### src/rtl/w80386_decode_pkg.sv
// Shared types and constants for the ModR/M + SIB addressing-mode decoder.
package w80386_decode_pkg;

  typedef enum logic [1:0] {
    S_MODRM = 2'd0,
    S_SIB   = 2'd1,
    S_DISP  = 2'd2,
    S_OUT   = 2'd3
  } state_e;

  localparam logic [2:0] DISP_LEN_0 = 3'd0;
  localparam logic [2:0] DISP_LEN_1 = 3'd1;
  localparam logic [2:0] DISP_LEN_2 = 3'd2;
  localparam logic [2:0] DISP_LEN_4 = 3'd4;

  localparam logic [2:0] GPR_EAX = 3'd0;
  localparam logic [2:0] GPR_ECX = 3'd1;
  localparam logic [2:0] GPR_EDX = 3'd2;
  localparam logic [2:0] GPR_EBX = 3'd3;
  localparam logic [2:0] GPR_ESP = 3'd4;
  localparam logic [2:0] GPR_EBP = 3'd5;
  localparam logic [2:0] GPR_ESI = 3'd6;
  localparam logic [2:0] GPR_EDI = 3'd7;

  // Effective-address descriptor minus the displacement value (width is a top parameter).
  typedef struct packed {
    logic [1:0] mod;
    logic [2:0] reg_f;
    logic [2:0] rm;
    logic       is_reg;
    logic       addr32;
    logic [1:0] scale;
    logic       index_present;
    logic [2:0] index_idx;
    logic       base_present;
    logic [2:0] base_idx;
    logic [2:0] disp_len;
    logic [2:0] length;
    logic       undefined;
  } ea_desc_t;

endpackage

### src/rtl/decode_modrm_classify.sv
// Combinational ModR/M(+SIB) classifier: SIB need, displacement length and base/index registers.
module decode_modrm_classify
  import w80386_decode_pkg::*;
(
  input  logic [1:0] i_mod,
  input  logic [2:0] i_rm,
  input  logic [7:0] i_sib,
  input  logic       i_addr32,
  output logic       o_sib_needed,
  output logic [2:0] o_disp_len,
  output logic [1:0] o_scale,
  output logic       o_index_present,
  output logic [2:0] o_index_idx,
  output logic       o_base_present,
  output logic [2:0] o_base_idx,
  output logic       o_undefined
);

  logic [1:0] sib_ss;
  logic [2:0] sib_index;
  logic [2:0] sib_base;

  assign sib_ss    = i_sib[7:6];
  assign sib_index = i_sib[5:3];
  assign sib_base  = i_sib[2:0];

  always_comb begin
    o_sib_needed    = 1'b0;
    o_disp_len      = DISP_LEN_0;
    o_scale         = 2'b00;
    o_index_present = 1'b0;
    o_index_idx     = GPR_EAX;
    o_base_present  = 1'b0;
    o_base_idx      = GPR_EAX;
    o_undefined     = 1'b0;
    if (i_mod != 2'b11) begin
      if (i_addr32) begin
        case (i_mod)
          2'b01:   o_disp_len = DISP_LEN_1;
          2'b10:   o_disp_len = DISP_LEN_4;
          default: o_disp_len = DISP_LEN_0;
        endcase
        if (i_rm == GPR_ESP) begin
          o_sib_needed    = 1'b1;
          o_scale         = sib_ss;
          o_index_present = (sib_index != GPR_ESP);
          o_index_idx     = sib_index;
          o_undefined     = (sib_index == GPR_ESP) && (sib_ss != 2'b00);
          // mod 00 with SIB base EBP means disp32 and no base register
          if ((i_mod == 2'b00) && (sib_base == GPR_EBP)) begin
            o_disp_len = DISP_LEN_4;
          end else begin
            o_base_present = 1'b1;
            o_base_idx     = sib_base;
          end
        end else if ((i_mod == 2'b00) && (i_rm == GPR_EBP)) begin
          o_disp_len = DISP_LEN_4;
        end else begin
          o_base_present = 1'b1;
          o_base_idx     = i_rm;
        end
      end else begin
        case (i_mod)
          2'b01:   o_disp_len = DISP_LEN_1;
          2'b10:   o_disp_len = DISP_LEN_2;
          default: o_disp_len = DISP_LEN_0;
        endcase
        if ((i_mod == 2'b00) && (i_rm == 3'b110)) begin
          o_disp_len = DISP_LEN_2;
        end else begin
          // 16-bit forms: BX/BP act as base, SI/DI as index when paired
          o_base_present = 1'b1;
          case (i_rm)
            3'b000: begin o_base_idx = GPR_EBX; o_index_present = 1'b1; o_index_idx = GPR_ESI; end
            3'b001: begin o_base_idx = GPR_EBX; o_index_present = 1'b1; o_index_idx = GPR_EDI; end
            3'b010: begin o_base_idx = GPR_EBP; o_index_present = 1'b1; o_index_idx = GPR_ESI; end
            3'b011: begin o_base_idx = GPR_EBP; o_index_present = 1'b1; o_index_idx = GPR_EDI; end
            3'b100: o_base_idx = GPR_ESI;
            3'b101: o_base_idx = GPR_EDI;
            3'b110: o_base_idx = GPR_EBP;
            default: o_base_idx = GPR_EBX;
          endcase
        end
      end
    end
  end

endmodule

### src/rtl/decode_stage_modrm_sib_seq.sv
// Byte-serial ModR/M/SIB/displacement sequencer emitting one EA descriptor per operand.
// Optional o_seg_ss output enabled by defining DECODE_SEG_DEFAULT_EN.
module decode_stage_modrm_sib_seq
  import w80386_decode_pkg::*;
#(
  parameter int unsigned SUPPORT_ADDR16 = 1,
  parameter int unsigned DISP_W         = 32
) (
  input  logic              i_clk,
  input  logic              i_rst_n,
  input  logic              i_flush,
  input  logic              i_addr32,
  input  logic              i_byte_valid,
  input  logic [7:0]        i_byte,
  output logic              o_byte_ready,
  output logic              o_ea_valid,
  input  logic              i_ea_ready,
  output logic [1:0]        o_mod,
  output logic [2:0]        o_reg,
  output logic [2:0]        o_rm,
  output logic              o_is_reg,
  output logic [1:0]        o_scale,
  output logic              o_index_present,
  output logic [2:0]        o_index_idx,
  output logic              o_base_present,
  output logic [2:0]        o_base_idx,
  output logic [2:0]        o_disp_len,
  output logic [DISP_W-1:0] o_disp,
  output logic [2:0]        o_length,
  output logic              o_ea_undefined
`ifdef DECODE_SEG_DEFAULT_EN
  ,output logic             o_seg_ss
`endif
);

  state_e             state_q, state_d;
  ea_desc_t           desc_q, desc_d;
  logic [DISP_W-1:0]  disp_q, disp_d;
  logic [2:0]         cnt_q, cnt_d;
  logic [1:0]         didx_q, didx_d;
  logic               ea_valid_q, ea_valid_d;
  logic               byte_rdy_q, byte_rdy_d;

  logic               byte_fire;
  logic               a32_live;
  logic [1:0]         cls_mod;
  logic [2:0]         cls_rm;
  logic               cls_a32;
  logic               cls_sib_needed;
  logic [2:0]         cls_disp_len;
  logic [1:0]         cls_scale;
  logic               cls_index_present;
  logic [2:0]         cls_index_idx;
  logic               cls_base_present;
  logic [2:0]         cls_base_idx;
  logic               cls_undefined;
  logic [4:0]         disp_shamt;
  logic [DISP_W-1:0]  disp_byte_sx;
  logic [DISP_W-1:0]  disp_keep_mask;

  assign o_byte_ready = byte_rdy_q && !i_flush;
  assign byte_fire    = i_byte_valid && o_byte_ready;
  assign a32_live     = (SUPPORT_ADDR16 == 0) || i_addr32;

  // Classifier sees the live ModR/M in S_MODRM, the latched one (plus live SIB) afterwards
  assign cls_mod = (state_q == S_MODRM) ? i_byte[7:6] : desc_q.mod;
  assign cls_rm  = (state_q == S_MODRM) ? i_byte[2:0] : desc_q.rm;
  assign cls_a32 = (state_q == S_MODRM) ? a32_live    : desc_q.addr32;

  decode_modrm_classify u_classify (
    .i_mod           (cls_mod),
    .i_rm            (cls_rm),
    .i_sib           (i_byte),
    .i_addr32        (cls_a32),
    .o_sib_needed    (cls_sib_needed),
    .o_disp_len      (cls_disp_len),
    .o_scale         (cls_scale),
    .o_index_present (cls_index_present),
    .o_index_idx     (cls_index_idx),
    .o_base_present  (cls_base_present),
    .o_base_idx      (cls_base_idx),
    .o_undefined     (cls_undefined)
  );

  // Each little-endian byte lands at its slot and sign-fills everything above it
  assign disp_shamt     = {didx_q, 3'b000};
  assign disp_byte_sx   = DISP_W'($signed(i_byte)) << disp_shamt;
  assign disp_keep_mask = (DISP_W'(1) << disp_shamt) - DISP_W'(1);

  always_comb begin
    state_d = state_q;
    desc_d  = desc_q;
    disp_d  = disp_q;
    cnt_d   = cnt_q;
    didx_d  = didx_q;
    if (i_flush) begin
      state_d = S_MODRM;
      desc_d  = '0;
      disp_d  = '0;
      cnt_d   = 3'd0;
      didx_d  = 2'd0;
    end else begin
      case (state_q)
        S_MODRM: begin
          if (byte_fire) begin
            desc_d          = '0;
            disp_d          = '0;
            desc_d.mod      = i_byte[7:6];
            desc_d.reg_f    = i_byte[5:3];
            desc_d.rm       = i_byte[2:0];
            desc_d.is_reg   = (i_byte[7:6] == 2'b11);
            desc_d.addr32   = a32_live;
            desc_d.length   = 3'd1;
            desc_d.disp_len = cls_disp_len;
            cnt_d           = cls_disp_len;
            didx_d          = 2'd0;
            if (!cls_sib_needed) begin
              desc_d.index_present = cls_index_present;
              desc_d.index_idx     = cls_index_idx;
              desc_d.base_present  = cls_base_present;
              desc_d.base_idx      = cls_base_idx;
            end
            if (desc_d.is_reg)                  state_d = S_OUT;
            else if (cls_sib_needed)            state_d = S_SIB;
            else if (cls_disp_len != DISP_LEN_0) state_d = S_DISP;
            else                                state_d = S_OUT;
          end
        end
        S_SIB: begin
          if (byte_fire) begin
            desc_d.scale         = cls_scale;
            desc_d.index_present = cls_index_present;
            desc_d.index_idx     = cls_index_idx;
            desc_d.base_present  = cls_base_present;
            desc_d.base_idx      = cls_base_idx;
            desc_d.undefined     = cls_undefined;
            desc_d.disp_len      = cls_disp_len;
            desc_d.length        = 3'd2;
            cnt_d                = cls_disp_len;
            state_d = (cls_disp_len != DISP_LEN_0) ? S_DISP : S_OUT;
          end
        end
        S_DISP: begin
          if (byte_fire) begin
            disp_d        = (disp_q & disp_keep_mask) | disp_byte_sx;
            desc_d.length = desc_q.length + 3'd1;
            didx_d        = didx_q + 2'd1;
            cnt_d         = cnt_q - 3'd1;
            if (cnt_q == 3'd1) state_d = S_OUT;
          end
        end
        S_OUT: begin
          if (i_ea_ready) state_d = S_MODRM;
        end
        default: state_d = S_MODRM;
      endcase
    end
    ea_valid_d = (state_d == S_OUT);
    byte_rdy_d = (state_d != S_OUT);
  end

  always_ff @(posedge i_clk or negedge i_rst_n) begin
    if (!i_rst_n) begin
      state_q    <= S_MODRM;
      desc_q     <= '0;
      disp_q     <= '0;
      cnt_q      <= 3'd0;
      didx_q     <= 2'd0;
      ea_valid_q <= 1'b0;
      byte_rdy_q <= 1'b0;
    end else begin
      state_q    <= state_d;
      desc_q     <= desc_d;
      disp_q     <= disp_d;
      cnt_q      <= cnt_d;
      didx_q     <= didx_d;
      ea_valid_q <= ea_valid_d;
      byte_rdy_q <= byte_rdy_d;
    end
  end

`ifdef DECODE_SEG_DEFAULT_EN
  logic seg_ss_q, seg_ss_d;

  // EBP/ESP-based addressing defaults to the stack segment
  assign seg_ss_d = desc_d.base_present &&
                    ((desc_d.base_idx == GPR_EBP) ||
                     (desc_d.addr32 && (desc_d.base_idx == GPR_ESP)));

  always_ff @(posedge i_clk or negedge i_rst_n) begin
    if (!i_rst_n) seg_ss_q <= 1'b0;
    else          seg_ss_q <= seg_ss_d;
  end

  assign o_seg_ss = seg_ss_q;
`endif

  assign o_ea_valid      = ea_valid_q;
  assign o_mod           = desc_q.mod;
  assign o_reg           = desc_q.reg_f;
  assign o_rm            = desc_q.rm;
  assign o_is_reg        = desc_q.is_reg;
  assign o_scale         = desc_q.scale;
  assign o_index_present = desc_q.index_present;
  assign o_index_idx     = desc_q.index_idx;
  assign o_base_present  = desc_q.base_present;
  assign o_base_idx      = desc_q.base_idx;
  assign o_disp_len      = desc_q.disp_len;
  assign o_disp          = disp_q;
  assign o_length        = desc_q.length;
  assign o_ea_undefined  = desc_q.undefined;

endmodule
### config.mk
export PLATFORM = ihp-sg13g2
export DESIGN_NAME = decode_stage_modrm_sib_seq
export DESIGN_NICKNAME = d
export VERILOG_FILES = /design/src/rtl/w80386_decode_pkg.sv /design/src/rtl/decode_modrm_classify.sv /design/src/rtl/decode_stage_modrm_sib_seq.sv
export SDC_FILE = /design/constraint.sdc
export NUM_CORES = 1
export LEC_CHECK = 0
export BUFFER_PORTS_ARGS = -buffer_cell sg13g2_buf_2
export CORE_ASPECT_RATIO = 0.6
export CORE_MARGIN = 20
export CORE_UTILIZATION = 45
export DETAILED_ROUTE_END_ITERATION = 8
export PLACE_DENSITY = 0.69
export SLEW_MARGIN = 10
export SYNTH_ARGS = -nofsm -noshare
export SYNTH_HDL_FRONTEND = slang
export SYNTH_SLANG_ARGS = --single-unit
export TNS_END_PERCENT = 100
### constraint.sdc
create_clock -name i_clk -period 1.8 [get_ports i_clk]
set_clock_uncertainty 0.1 [all_clocks]
set_input_delay 0.18 -clock i_clk [delete_from_list [all_inputs] [get_ports i_clk]]
set_output_delay 0.18 -clock i_clk [all_outputs]
set_load 0.01 [all_outputs]
==> results of run 1 <==
critical path: cells and delay by family:
kind | cells | cell delay [ns]
buf+inv | 3 | 0.59
simple gates | 4 | 0.63
mux | 1 | 0.18
compound gates | 1 | 0.10
timing repair:
item	CTS	global route
hold buffers	1	0
resized for setup	0	0
endpoints found under the hold margin	1	0
area by class of cell:
class / instances / area [um^2]
clock inverter: 12 / 65.3
sequential: 68 / 3330
multi-input combinational: 259 / 2660
clock buffer: 17 / 749
inverter: 37 / 201
timing repair buffer: 115 / 996
fill: 791 / 6150
cell families (layout without fill, tap and decap cells):
logic type,Yosys count,in the layout,synth area share [%]
AND/OR/NAND/NOR,146,146,19.9
AO/OA/AOI/OAI,102,102,17.5
buffers and inverters,82,181,9.13
flip-flops,68,68,50.5
multiplexers,10,10,2.75
XOR/XNOR,1,1,0.220
Yosys cell counts, drive strengths merged, types with 12 or more instances:
cell type / n / area (um^2)
nor2: 28 / 214
a22oi: 16 / 174
buf: 45 / 401
nand2: 33 / 240
nor2b: 18 / 171
inv: 37 / 201
a21o: 14 / 178
a221oi: 26 / 377
nand2b: 16 / 145
o21ai: 23 / 209
dfrbpq: 68 / 3330
a21oi: 23 / 214
nor3: 12 / 123
metal layers:
| layer | vias to the layer above | part of all wire (%) | wire, um | GRT usage (%) |
|---|---|---|---|---|
| Metal1 | 1647 | - | - | - |
| Metal2 | 1492 | 46 | 6970 | 16.8 |
| Metal3 | 44 | 52 | 7910 | 15.1 |
| Metal4 | 2 | 1.1 | 174 | 0 |
| Metal5 | - | 0.55 | 84 | 0 |
stage by stage:
step / util [%] / power, uW / hold slack (ns)
final: 56.6 / 4510 / 0.0155
after CTS: 56.6 / 4530 / 0.00551
after global placement: 50.7 / 2620 / 0.177
after floorplan: - / 2470 / 0.160
after global routing: 56.6 / 4650 / 0.00364
after detailed placement: 50.7 / 2620 / 0.181
final timing paths:
kind / end / slack (ns) / cells past startpoint
setup / recovery: o_index_idx[2]$_DFFE_PN0P_ / 0.18 / 9
hold / removal: desc_q[17]$_DFFE_PN0P_ / 0.02 / 2
setup reg to reg: o_index_idx[2]$_DFFE_PN0P_ / 0.21 / 6
hold reg to reg: o_base_idx[0]$_DFFE_PN0P_ / 0.19 / 2
max in group asynchronous: o_base_idx[0]$_DFFE_PN0P_ / 1.04 / 3
min in group asynchronous: o_mod[1]$_DFFE_PN0P_ / 0.03 / 1
power by group:
part	switching [uW]	internal, uW
clock	553	1350
combinational	252	170
sequential	42.3	2140
total	848	3660
placed cells by master, fill, tap and decap left out, types with 3 or more instances in the layout:
cell type and instances:
sg13g2_or2_1 8, sg13g2_nand2b_1 16, sg13g2_a22oi_1 16, sg13g2_a21oi_1 22, sg13g2_buf_16 16, sg13g2_nor3_1 10, sg13g2_nor2_1 25, sg13g2_and4_1 3
sg13g2_buf_1 38, sg13g2_a221oi_1 26, sg13g2_o21ai_1 23, sg13g2_nor2_2 3, sg13g2_nand2_1 33, sg13g2_inv_1 49, sg13g2_and2_1 4, sg13g2_a21o_1 14
sg13g2_nand3b_1 3, sg13g2_nand3_1 10, sg13g2_mux2_1 10, sg13g2_nor2b_1 16, sg13g2_buf_2 75, sg13g2_and3_1 4, sg13g2_nand4_1 4, sg13g2_dfrbpq_1 68
==> results, run 1 <==
- The flow ran to the end, but the final reports show violations.
- The final reports fail on fanout limit.
- STA classifies the critical path startpoint as an input port.
- The most critical setup path has its startpoint at i_byte[2].
- STA classifies the critical path endpoint as a register.
- The timing-limited maximum frequency is 617 MHz.
- The most used flip-flop cell after synthesis is sg13g2_dfrbpq_1.
- The H-tree depth reported by CTS is 4.
- Entering global routing, the biggest net connects 17 pins.
- The number of global-route vias before repair is 3469.
- The number of clock sinks is 68.
- The layout-stage area growth over the synthesis result is 21.4%.
- In this run the clock root is driven by a sg13g2_buf_8.
- In this run, placement finished with an instance count of approximately 480.
- The horizontal die dimension is 196 um.
- Summed over all nets, the half-perimeter wirelength after detailed placement is 11900 um.
- On the worst path, the slowest cell contributes a delay of 0.34 ns.
- From bottom edge to top edge, the die measures 134 um.
- The total power per unit cell area is between 500 and 600 mW/mm^2.
- The per-cell routed wire length is between 20 and 30 um.
- The remaining global-route overflow is 0.
- Setup violations remaining at the end of the flow were counted as 0.
- The number of antenna violations at the first check in global routing is 0.
- The arrival time at the worst endpoint is 1.68 ns.
- Across the VDD grid, the largest voltage drop is 11.2 mV.
- The number of core rows is 24.
- The die outline area is 0.0263 mm^2.
- For this block, the via count after detailed routing is 3185.
- The count of boundary I/O pins is 74.
- The final hold violation count is 0.
- After synthesis the netlist holds a flip-flop and latch count of a little under 70.
- The first detailed-routing pass ran for 4 iterations.
- For the worst setup path, the data required time is roughly 1.9 ns.
- The total track usage is 7.93%.
- The startpoint identified for the worst register-to-register timing path is state_q[0]$_DFF_PN0_.
- The clock transition at the registers of the reported paths is 0.03 ns.
- The final non-filler cell area is 0.00801 mm^2.
- The worst max-slew margin expressed relative to the limit is 88.5%.
- The worst-path maximum fanout is 8.
- Buffers placed on the I/O ports in this run total 73.
- The number of flip-flops under the largest register name is 32.
- The starting density of the core is 46.6%.
- TritonCTS built the clock tree.
- The worst setup path is of the in -> reg kind.
- The number of buffers created by CTS is 17.
- In the routed layout, each cell is associated on average with a via count of approximately 6.3.
- The max-fanout violation count was 1.
- The post-place instance area is 0.00718 mm^2.
- The slowest stage of the critical path belongs to the cell sg13g2_dlygate4sd3_1.
- The analysis attributes to cell leakage a power of 0.431 uW.
- The congestion estimate from routability-driven global placement came to 0.531.
- The maximum root-to-sink buffer count is 2.
- The number of nets in the layout is a little over 500.
- The number of unique standard cell types used by synthesis is 32.
- The non-filler instance count after layout is 508.
- The critical path goes through dlygate4sd3_1 -> buf_2 -> nor2b_1 -> mux2_1 -> buf_1 -> nand3_1 -> nor2b_2 -> a21oi_1 -> nor3_1.
- Once the clock tree was built, the setup fixing pass inserted 0 buffers.
- The total of max-cap violations is 0.
- The detailed router finished its first iteration with roughly 120 violations.
- The core box area is ~0.014 mm^2.
- At the pin with the least slew margin, the transition time is 0.289 ns.
- The synthesized net count is 423.
- The post-detailed-routing wire length is approximately 15000 um.
- The remaining antenna violation count after routing is 0.
- The synthesized cell area is 0.00660 mm^2.
- The sequential area share after synthesis is 50.5%.
- Setup slack closes at 0.181 ns.
- The average cell area after synthesis is ~16 um^2.
- The post-route netlist has 20.1% of its cells at a drive strength greater than 1.
- The worst hold path begins at i_addr32.
- For this run, the number of Yosys warnings is 1.
- The routed design could run at a clock period as short as 1.62 ns.
- In the finished design, the share of the clock period the worst path needs comes to ~90%.
- Setup repair after global routing left no endpoint under its margin.
- Across the placement rows, the number of tap cells is 0.
- The final count of pins violating max slew is 0.
- The path class of the tightest hold or removal check is in -> reg.
- The first global-routing pass estimated 23200 um of wire.
- The total inserted antenna cells is 0.
- The post-synthesis instance total is 409.
- For the worst-skew pair, the clock arrives at the later sink with an insertion delay of about 0.30 ns.
- After detailed routing, the number of remaining DRC violations is 0.
- The summed negative setup slack over all endpoints is 0 ns.
- The setup slack after placement is around 0.24 ns.
(Power assumes the default switching activity.)
==> inputs of run 2 (changes only) <==
==> constraint.sdc (replaced) <==
create_clock -name i_clk -period 1.8 [get_ports i_clk]
set_clock_uncertainty 0.1 [all_clocks]
set_input_delay 0.27 -clock i_clk [delete_from_list [all_inputs] [get_ports i_clk]]
set_output_delay 0.27 -clock i_clk [all_outputs]
set_load 0.01 [all_outputs]
==> results, run 2 (synthesis results as in run 1) <==
- The most common cell after layout, fill and taps aside is sg13g2_buf_2.
- The post-place instance area is 0.00717 mm^2 (about the same).
- The arrival time at the worst endpoint is 1.70 ns (+0.02 ns).
- Setup repair after global routing left no endpoint under its margin.
- The final critical delay including setup and external delays came to 1.63 ns (+0.0133 ns).
- The worst-case vdd ir drop is 4.29 mV (-62%).
- The worst max-slew margin expressed relative to the limit is 87.1% (-1.4 points).
- The per-cell routed wire length came to 29.7 um (-0.44%).
- The number of violations reported at the end of detailed-routing iteration 0 is 138 (+16%).
- The largest incremental delay on the critical path is 0.24 ns (-0.10 ns).
- Traced cell by cell, the critical path runs through or2_1 -> buf_1 -> mux2_1 -> nand3_1 -> nor2b_2 -> nand3_1 -> a21oi_1.
- The worst hold path depth is 2 (unchanged).
- The final core utilization is 56.6% (about the same).
- The detailed placement HPWL came to 11700 um (-1.2%).
- The footprint of the multi-input gates is 0.00266 mm^2 (unchanged).
- The non-filler instance count after layout is 508 (unchanged).
- The max-fanout violation count is 1 (unchanged).
- The checks that failed: fanout limit.
- The total of max-cap violations is 0 (unchanged).
- The worst hold margin is 0.0569 ns (+0.0414 ns).
- The amount of wire on Metal3 after detailed routing is 7970 um (+0.76%).
- The total power per unit cell area was 562 mW/mm^2 (-0.24%).
- The count of hold buffers inserted by post-cts repair is 0 (-1).
- The horizontal die dimension is 196 um (unchanged).
- The remaining design rule violation count came to 0 (unchanged).
- The number of optimization iterations in the first detailed-route pass came to 4 (unchanged).
- The final non-filler cell area is 0.00801 mm^2 (about the same).
- The library cells used most frequently in the layout, excluding fill and tap cells, are sg13g2_buf_2 (75), sg13g2_dfrbpq_1 (68), sg13g2_inv_1 (49).
- Among the stages of the critical path, the cell type that occurs most often is sg13g2_nand3_1.
- The weighted congestion at the end of routability-driven global placement is 0.521 (-1.9%).
- The register-to-register setup slack is 0.17 ns (-0.04 ns).
- The core box area came to 0.0142 mm^2 (unchanged).
- The worst hold path begins at i_flush.
- The number of core rows is 24 (unchanged).
- In this run the critical register-to-register path is launched from state_q[1]$_DFF_PN0_.
- The worst-path maximum fanout is 6 (-2).
- The leakage power was 0.434 uW (+0.60%).
- The count of fill cells added during filler insertion was 776 (-1.9%).
- The layout-stage area growth over the synthesis result came to 21.5% (about the same).
- The maximum number of pins on one net before global-route repair was 17 (unchanged).
- The clock transition at the registers of the reported paths is 0.03 ns (about the same).
- The worst setup path is captured at a register.
- The slew at the pin closest to its max-slew limit is 0.325 ns (+0.0352 ns).
- The number of clock sinks is 68 (unchanged).
- The wire length of the first global-routing pass is 22900 um (-1.2%).
- The class of the most critical setup path is reg -> reg.
- The number of buffers and inverters on the critical path came to 1 (-2).
- The final-report setup violation count is 0 (unchanged).
- The die outline area came to 0.0263 mm^2 (unchanged).
- The most critical setup path has its startpoint at state_q[1]$_DFF_PN0_.
- The wire length on Metal2 came to 6810 um (-2.4%).
- The routed via count divided by cell count is 6.26 (about the same).
- The remaining global-route overflow is 0 (unchanged).
- The number of port buffers is 73 (unchanged).
- The summed negative setup slack over all endpoints came to 0 ns (unchanged).
- The number of buffers created by CTS is 17 (unchanged).
- The starting density of the core is 46.6% (unchanged).
- The run finished, with violations left.
- The worst-path cell with the longest stage delay is sg13g2_mux2_1.
- The CTS tree is built.
- The final count of pins violating max slew is 0 (unchanged).
- The well tap count is 0 (unchanged).
- The reg-to-reg critical path endpoint is o_scale[0]$_DFFE_PN0P_.
- The root buffer cell chosen for the clock tree is sg13g2_buf_8.
- The logic depth of the worst register-to-register path is 7 (+1).
- The timing-limited maximum frequency is 612 MHz (-0.82%).
- The number of antenna violations at the first check in global routing is 0 (unchanged).
- The via count of the routed design is 3182 (-0.094%).
- The maximum root-to-sink buffer count is 2 (unchanged).
- The number of global-route vias before repair is 3429 (-1.2%).
- The remaining antenna violation count after routing is 0 (unchanged).
- The endpoint required time on the critical path came to 1.87 ns (about the same).
- The portion of the clock cycle consumed by the worst path in the final layout is 90.7% (+0.74 points).
- In this run the worst hold path is classified as in -> reg.
- The total track usage came to 7.81% (-0.12 points).
- The number of nets in the layout is 512 (unchanged).
- The layout cell share with drive strength beyond 1 is 20.5% (+0.39 points).
- The count of boundary I/O pins was 74 (unchanged).
- The height of the die is 134 um (unchanged).
- On the critical path the largest part of the delay comes from simple AND/OR/NAND/NOR gates.
- The sum of Metal4 wire segment lengths after detailed routing was 295 um (+70%).
- The sequential cell area is 0.00333 mm^2 (unchanged).
- The number of placed instances, taps included is 478 (unchanged).
- The H-tree depth reported by CTS is 4 (unchanged).
- The number of flip-flops under the largest register name is 32 (unchanged).
- The post-detailed-routing wire length is 15100 um (-0.44%).
- The kind of start point of the critical path is a register.
- The total inserted antenna cells is 0 (unchanged).
- The final hold violation count was 0 (unchanged).
- The clock latency on the worst-skew pair came to 0.30 ns (about the same).
- The end point of the most critical hold path is o_reg[2]$_DFFE_PN0P_.
==> run 2: cell count changes in the layout (fill, tap and decap cells not counted) <==
cell	before	now
sg13g2_buf_4	0	2
sg13g2_buf_1	38	37
sg13g2_dlygate4sd3_1	1	0
==> run 2: cell type report <==
class / count / share of cell area, %
multi-input combinational: 259 / 33.2
clock buffer: 17 / 9.35
clock inverter: 12 / 0.815
inverter: 37 / 2.51
timing repair buffer: 115 / 12.5
sequential: 68 / 41.6
==> run 2: worst max path at each step <==
stage	end	slack, ns	depth (start not counted)
after global routing	o_disp[16]$_DFFE_PN0P_	0.06	7
after floorplan	byte_rdy_q$_DFF_PN0_	0.43	8
after detailed placement	o_disp[28]$_DFFE_PN0P_	0.20	7
final	o_scale[0]$_DFFE_PN0P_	0.17	7
after CTS	o_disp[28]$_DFFE_PN0P_	0.17	7
after global placement	o_disp[24]$_DFFE_PN0P_	0.27	7
==> run 2: repair_timing <==
action                                  CTS  global route
resized for setup                         0             0
endpoints found under the setup margin    0             1
setup buffers                             0             1
==> run 2: routing by layer <==
layer / vias up / track usage [%] / part of all wire, %
Metal1: 1646 / - / -
Metal3: 66 / 15.0 / 53
Metal2: 1468 / 16.3 / 45
Metal4: 2 / 0 / 2.0
Metal5: - / 0 / 0.020
==> run 2: stage by stage <==
stage | worst slack, ns | power (uW)
6_report | 0.167 | 4500
5_1_grt | 0.0563 | 4640
4_1_cts | 0.172 | 4530
3_5_place_dp | 0.196 | 2620
3_3_place_gp | 0.274 | 2610
2_1_floorplan | 0.433 | 2470
==> run 2: where the power goes <==
part           internal [uW]  switching [uW]  total [uW]
clock                   1350             546        1890
sequential              2140            40.9        2190
combinational            169             256         424
total                   3660             843        4500
==> inputs of run 3 (changes only) <==
- CORE_MARGIN: 20 -> 24
- CORE_UTILIZATION: 45 -> 35
- PLACE_DENSITY: 0.69 -> 0.56
==> results, run 3 (synthesis results as in run 1) <==
- The library cells used most frequently in the layout, excluding fill and tap cells, are sg13g2_buf_2 (77), sg13g2_dfrbpq_1 (68), sg13g2_inv_1 (49).
- The final hold violation count is 0 (unchanged).
- The kind of start point of the critical path is a register.
- The height of the die was 154 um (+15%).
- The layout cell share with drive strength beyond 1 was 20.4% (-0.040 points).
- The count of boundary I/O pins was 74 (unchanged).
- The routed via count divided by cell count is 6.25 (-0.29%).
- The count of hold buffers inserted by post-cts repair is 0 (unchanged).
- The post-CTS setup buffer count is 0 (unchanged).
- The max-fanout violation count came to 1 (unchanged).
- The number of port buffers is 73 (unchanged).
- The via count of the routed design came to 3179 (-0.094%).
- TritonCTS built the clock tree.
- The number of clock sinks is 68 (unchanged).
- The largest incremental delay on the critical path is 0.34 ns (+0.10 ns).
- The class of the tightest hold or removal check is in -> reg.
- The number of global-route vias before repair is 3562 (+3.9%).
- The post-detailed-routing wire length is 16300 um (+8.3%).
- Setup repair after global routing left no endpoint under its margin.
- The total track usage is 6.32% (-1.5 points).
- The starting density of the core is 36.5% (-10 points).
- The number of core rows is 27 (+13%).
- The slew at the pin closest to its max-slew limit is 0.374 ns (+0.0493 ns).
- The number of antenna violations at the first check in global routing is 0 (unchanged).
- The nature of the critical path endpoint is a register.
- The worst max-slew margin expressed relative to the limit is 85.1% (-2.0 points).
- The remaining design rule violation count is 0 (unchanged).
- The final-report setup violation count came to 0 (unchanged).
- The final reports fail on fanout limit.
- The die outline area was 0.0348 mm^2 (+32%).
- The most used cell along the critical path is sg13g2_buf_1.
- The worst-case vdd ir drop was 7.98 mV (+86%).
- The tree is rooted in a sg13g2_buf_8.
- The final critical delay including setup and external delays is 1.70 ns (+0.0641 ns).
- The remaining antenna violation count after routing was 0 (unchanged).
- The leakage power is 0.675 uW (+56%).
- The clock transition at the registers of the reported paths is 0.03 ns (about the same).
- The total power is 4530 uW (+0.62%).
- Leaving out fill and tap cells, the most frequent cell in the layout is sg13g2_buf_2.
- The layout-stage area growth over the synthesis result is 21.4% (about the same).
- The final core utilization was 44.3% (-12 points).
- The run finished, with violations left.
- The portion of the clock cycle consumed by the worst path in the final layout is 94.3% (+3.6 points).
- The number of violations reported at the end of detailed-routing iteration 0 was 198 (+43%).
- The weighted congestion at the end of routability-driven global placement is 0.514 (-1.4%).
- The number of optimization iterations in the first detailed-route pass was 4 (unchanged).
- The cell family contributing the most delay on the critical path is simple AND/OR/NAND/NOR gates.
- The core box area came to 0.0181 mm^2 (+28%).
- The total power per unit cell area is 566 mW/mm^2 (+0.67%).
- The total inserted antenna cells is 0 (unchanged).
- The final non-filler cell area is 0.00801 mm^2 (about the same).
- The worst-path cell with the longest stage delay is sg13g2_nor2b_1.
- The timing-limited maximum frequency came to 589 MHz (-3.8%).
- The number of buffers and inverters on the critical path is 3 (+2).
- The post-place instance area is 0.00719 mm^2 (+0.28%).
- The per-cell routed wire length was 32.1 um (+8.0%).
- The total of max-cap violations is 0 (unchanged).
- The remaining global-route overflow was 0 (unchanged).
- The detailed placement HPWL is 12800 um (+8.9%).
- The number of nets in the layout is 513 (+0.20%).
- The well tap count was 0 (unchanged).
- The worst-path maximum fanout was 8 (+2).
- Walking the worst path, the cells encountered are buf_1 -> nand3b_1 -> buf_1 -> nor2b_1 -> or2_1 -> a221oi_1 -> inv_1.
- The final count of pins violating max slew is 0 (unchanged).
- The number of buffers created by CTS is 17 (unchanged).
- The maximum number of pins on one net before global-route repair came to 17 (unchanged).
- The class of the most critical setup path is reg -> reg.
- The summed negative setup slack over all endpoints is 0 ns (unchanged).
- The clock latency on the worst-skew pair is 0.29 ns (about the same).
- The footprint of the multi-input gates was 0.00266 mm^2 (unchanged).
- The sequential cell area was 0.00333 mm^2 (unchanged).
- The arrival time at the worst endpoint is 1.77 ns (+0.07 ns).
- The wire length of the first global-routing pass is 24800 um (+8.3%).
- The worst hold margin is 0.0957 ns (+0.0388 ns).
- The maximum root-to-sink buffer count is 2 (unchanged).
- The H-tree depth reported by CTS was 4 (unchanged).
- The number of flip-flops under the largest register name is 32 (unchanged).
- The number of gates given a new drive strength after cts is 0 (unchanged).
- The endpoint required time on the critical path was 1.87 ns (about the same).
- The horizontal die dimension was 225 um (+15%).
- The count of fill cells added during filler insertion is 1123 (+45%).
[run 3: cell count changes in the layout (fill, tap and decap cells not counted)]
| cell | before | now |
|---|---|---|
| sg13g2_buf_2 | 75 | 77 |
| sg13g2_buf_4 | 2 | 0 |
| sg13g2_buf_1 | 37 | 38 |
[run 3: path summary, 6_finish.rpt]
path	from	end	slack [ns]	cells after the start
setup reg to reg	state_q[0]$_DFF_PN0_	o_disp[20]$_DFFE_PN0P_	0.10	7
hold reg to reg	o_base_idx[0]$_DFFE_PN0P_	o_base_idx[0]$_DFFE_PN0P_	0.20	2
setup / recovery	state_q[0]$_DFF_PN0_	o_disp[20]$_DFFE_PN0P_	0.10	7
min in group asynchronous	i_rst_n	o_length[0]$_DFFE_PN0P_	0.12	1
hold / removal	i_byte[1]	o_rm[1]$_DFFE_PN0P_	0.1	3
max in group asynchronous	i_rst_n	o_base_idx[2]$_DFFE_PN0P_	1.01	3
[run 3: per-stage QoR]
stage,setup WS [ns],std cells
4_1_cts,0.128,509
2_1_floorplan,0.433,409
3_5_place_dp,0.144,480
6_report,0.103,509
3_3_place_gp,0.167,480
5_1_grt,0.0309,509
[run 3: worst min-delay path, stage by stage]
cell and delay, ns:
sg13g2_buf_2 0.10, sg13g2_nand2_1 0.05, sg13g2_o21ai_1 0.04
[run 3: final cells by class]
type | count | share of cell area, %
timing repair buffer | 116 | 12.5
clock inverter | 12 | 0.816
clock buffer | 17 | 9.36
sequential | 68 | 41.6
multi-input combinational | 259 | 33.3
inverter | 37 | 2.51
[run 3: power breakdown]
part / switching (uW) / internal [uW]
Combinational: 263 / 173
Sequential: 42.2 / 2140
Clock: 562 / 1350
[run 3: per-layer routing]
layer   vias to the layer above  routed length, um  global-route usage, %
Metal5                        -                  0                      0
Metal4                        0                204                      0
Metal3                       32               9040                   12.7
Metal2                     1503               7070                   12.4
Metal1                     1644                  -                      -
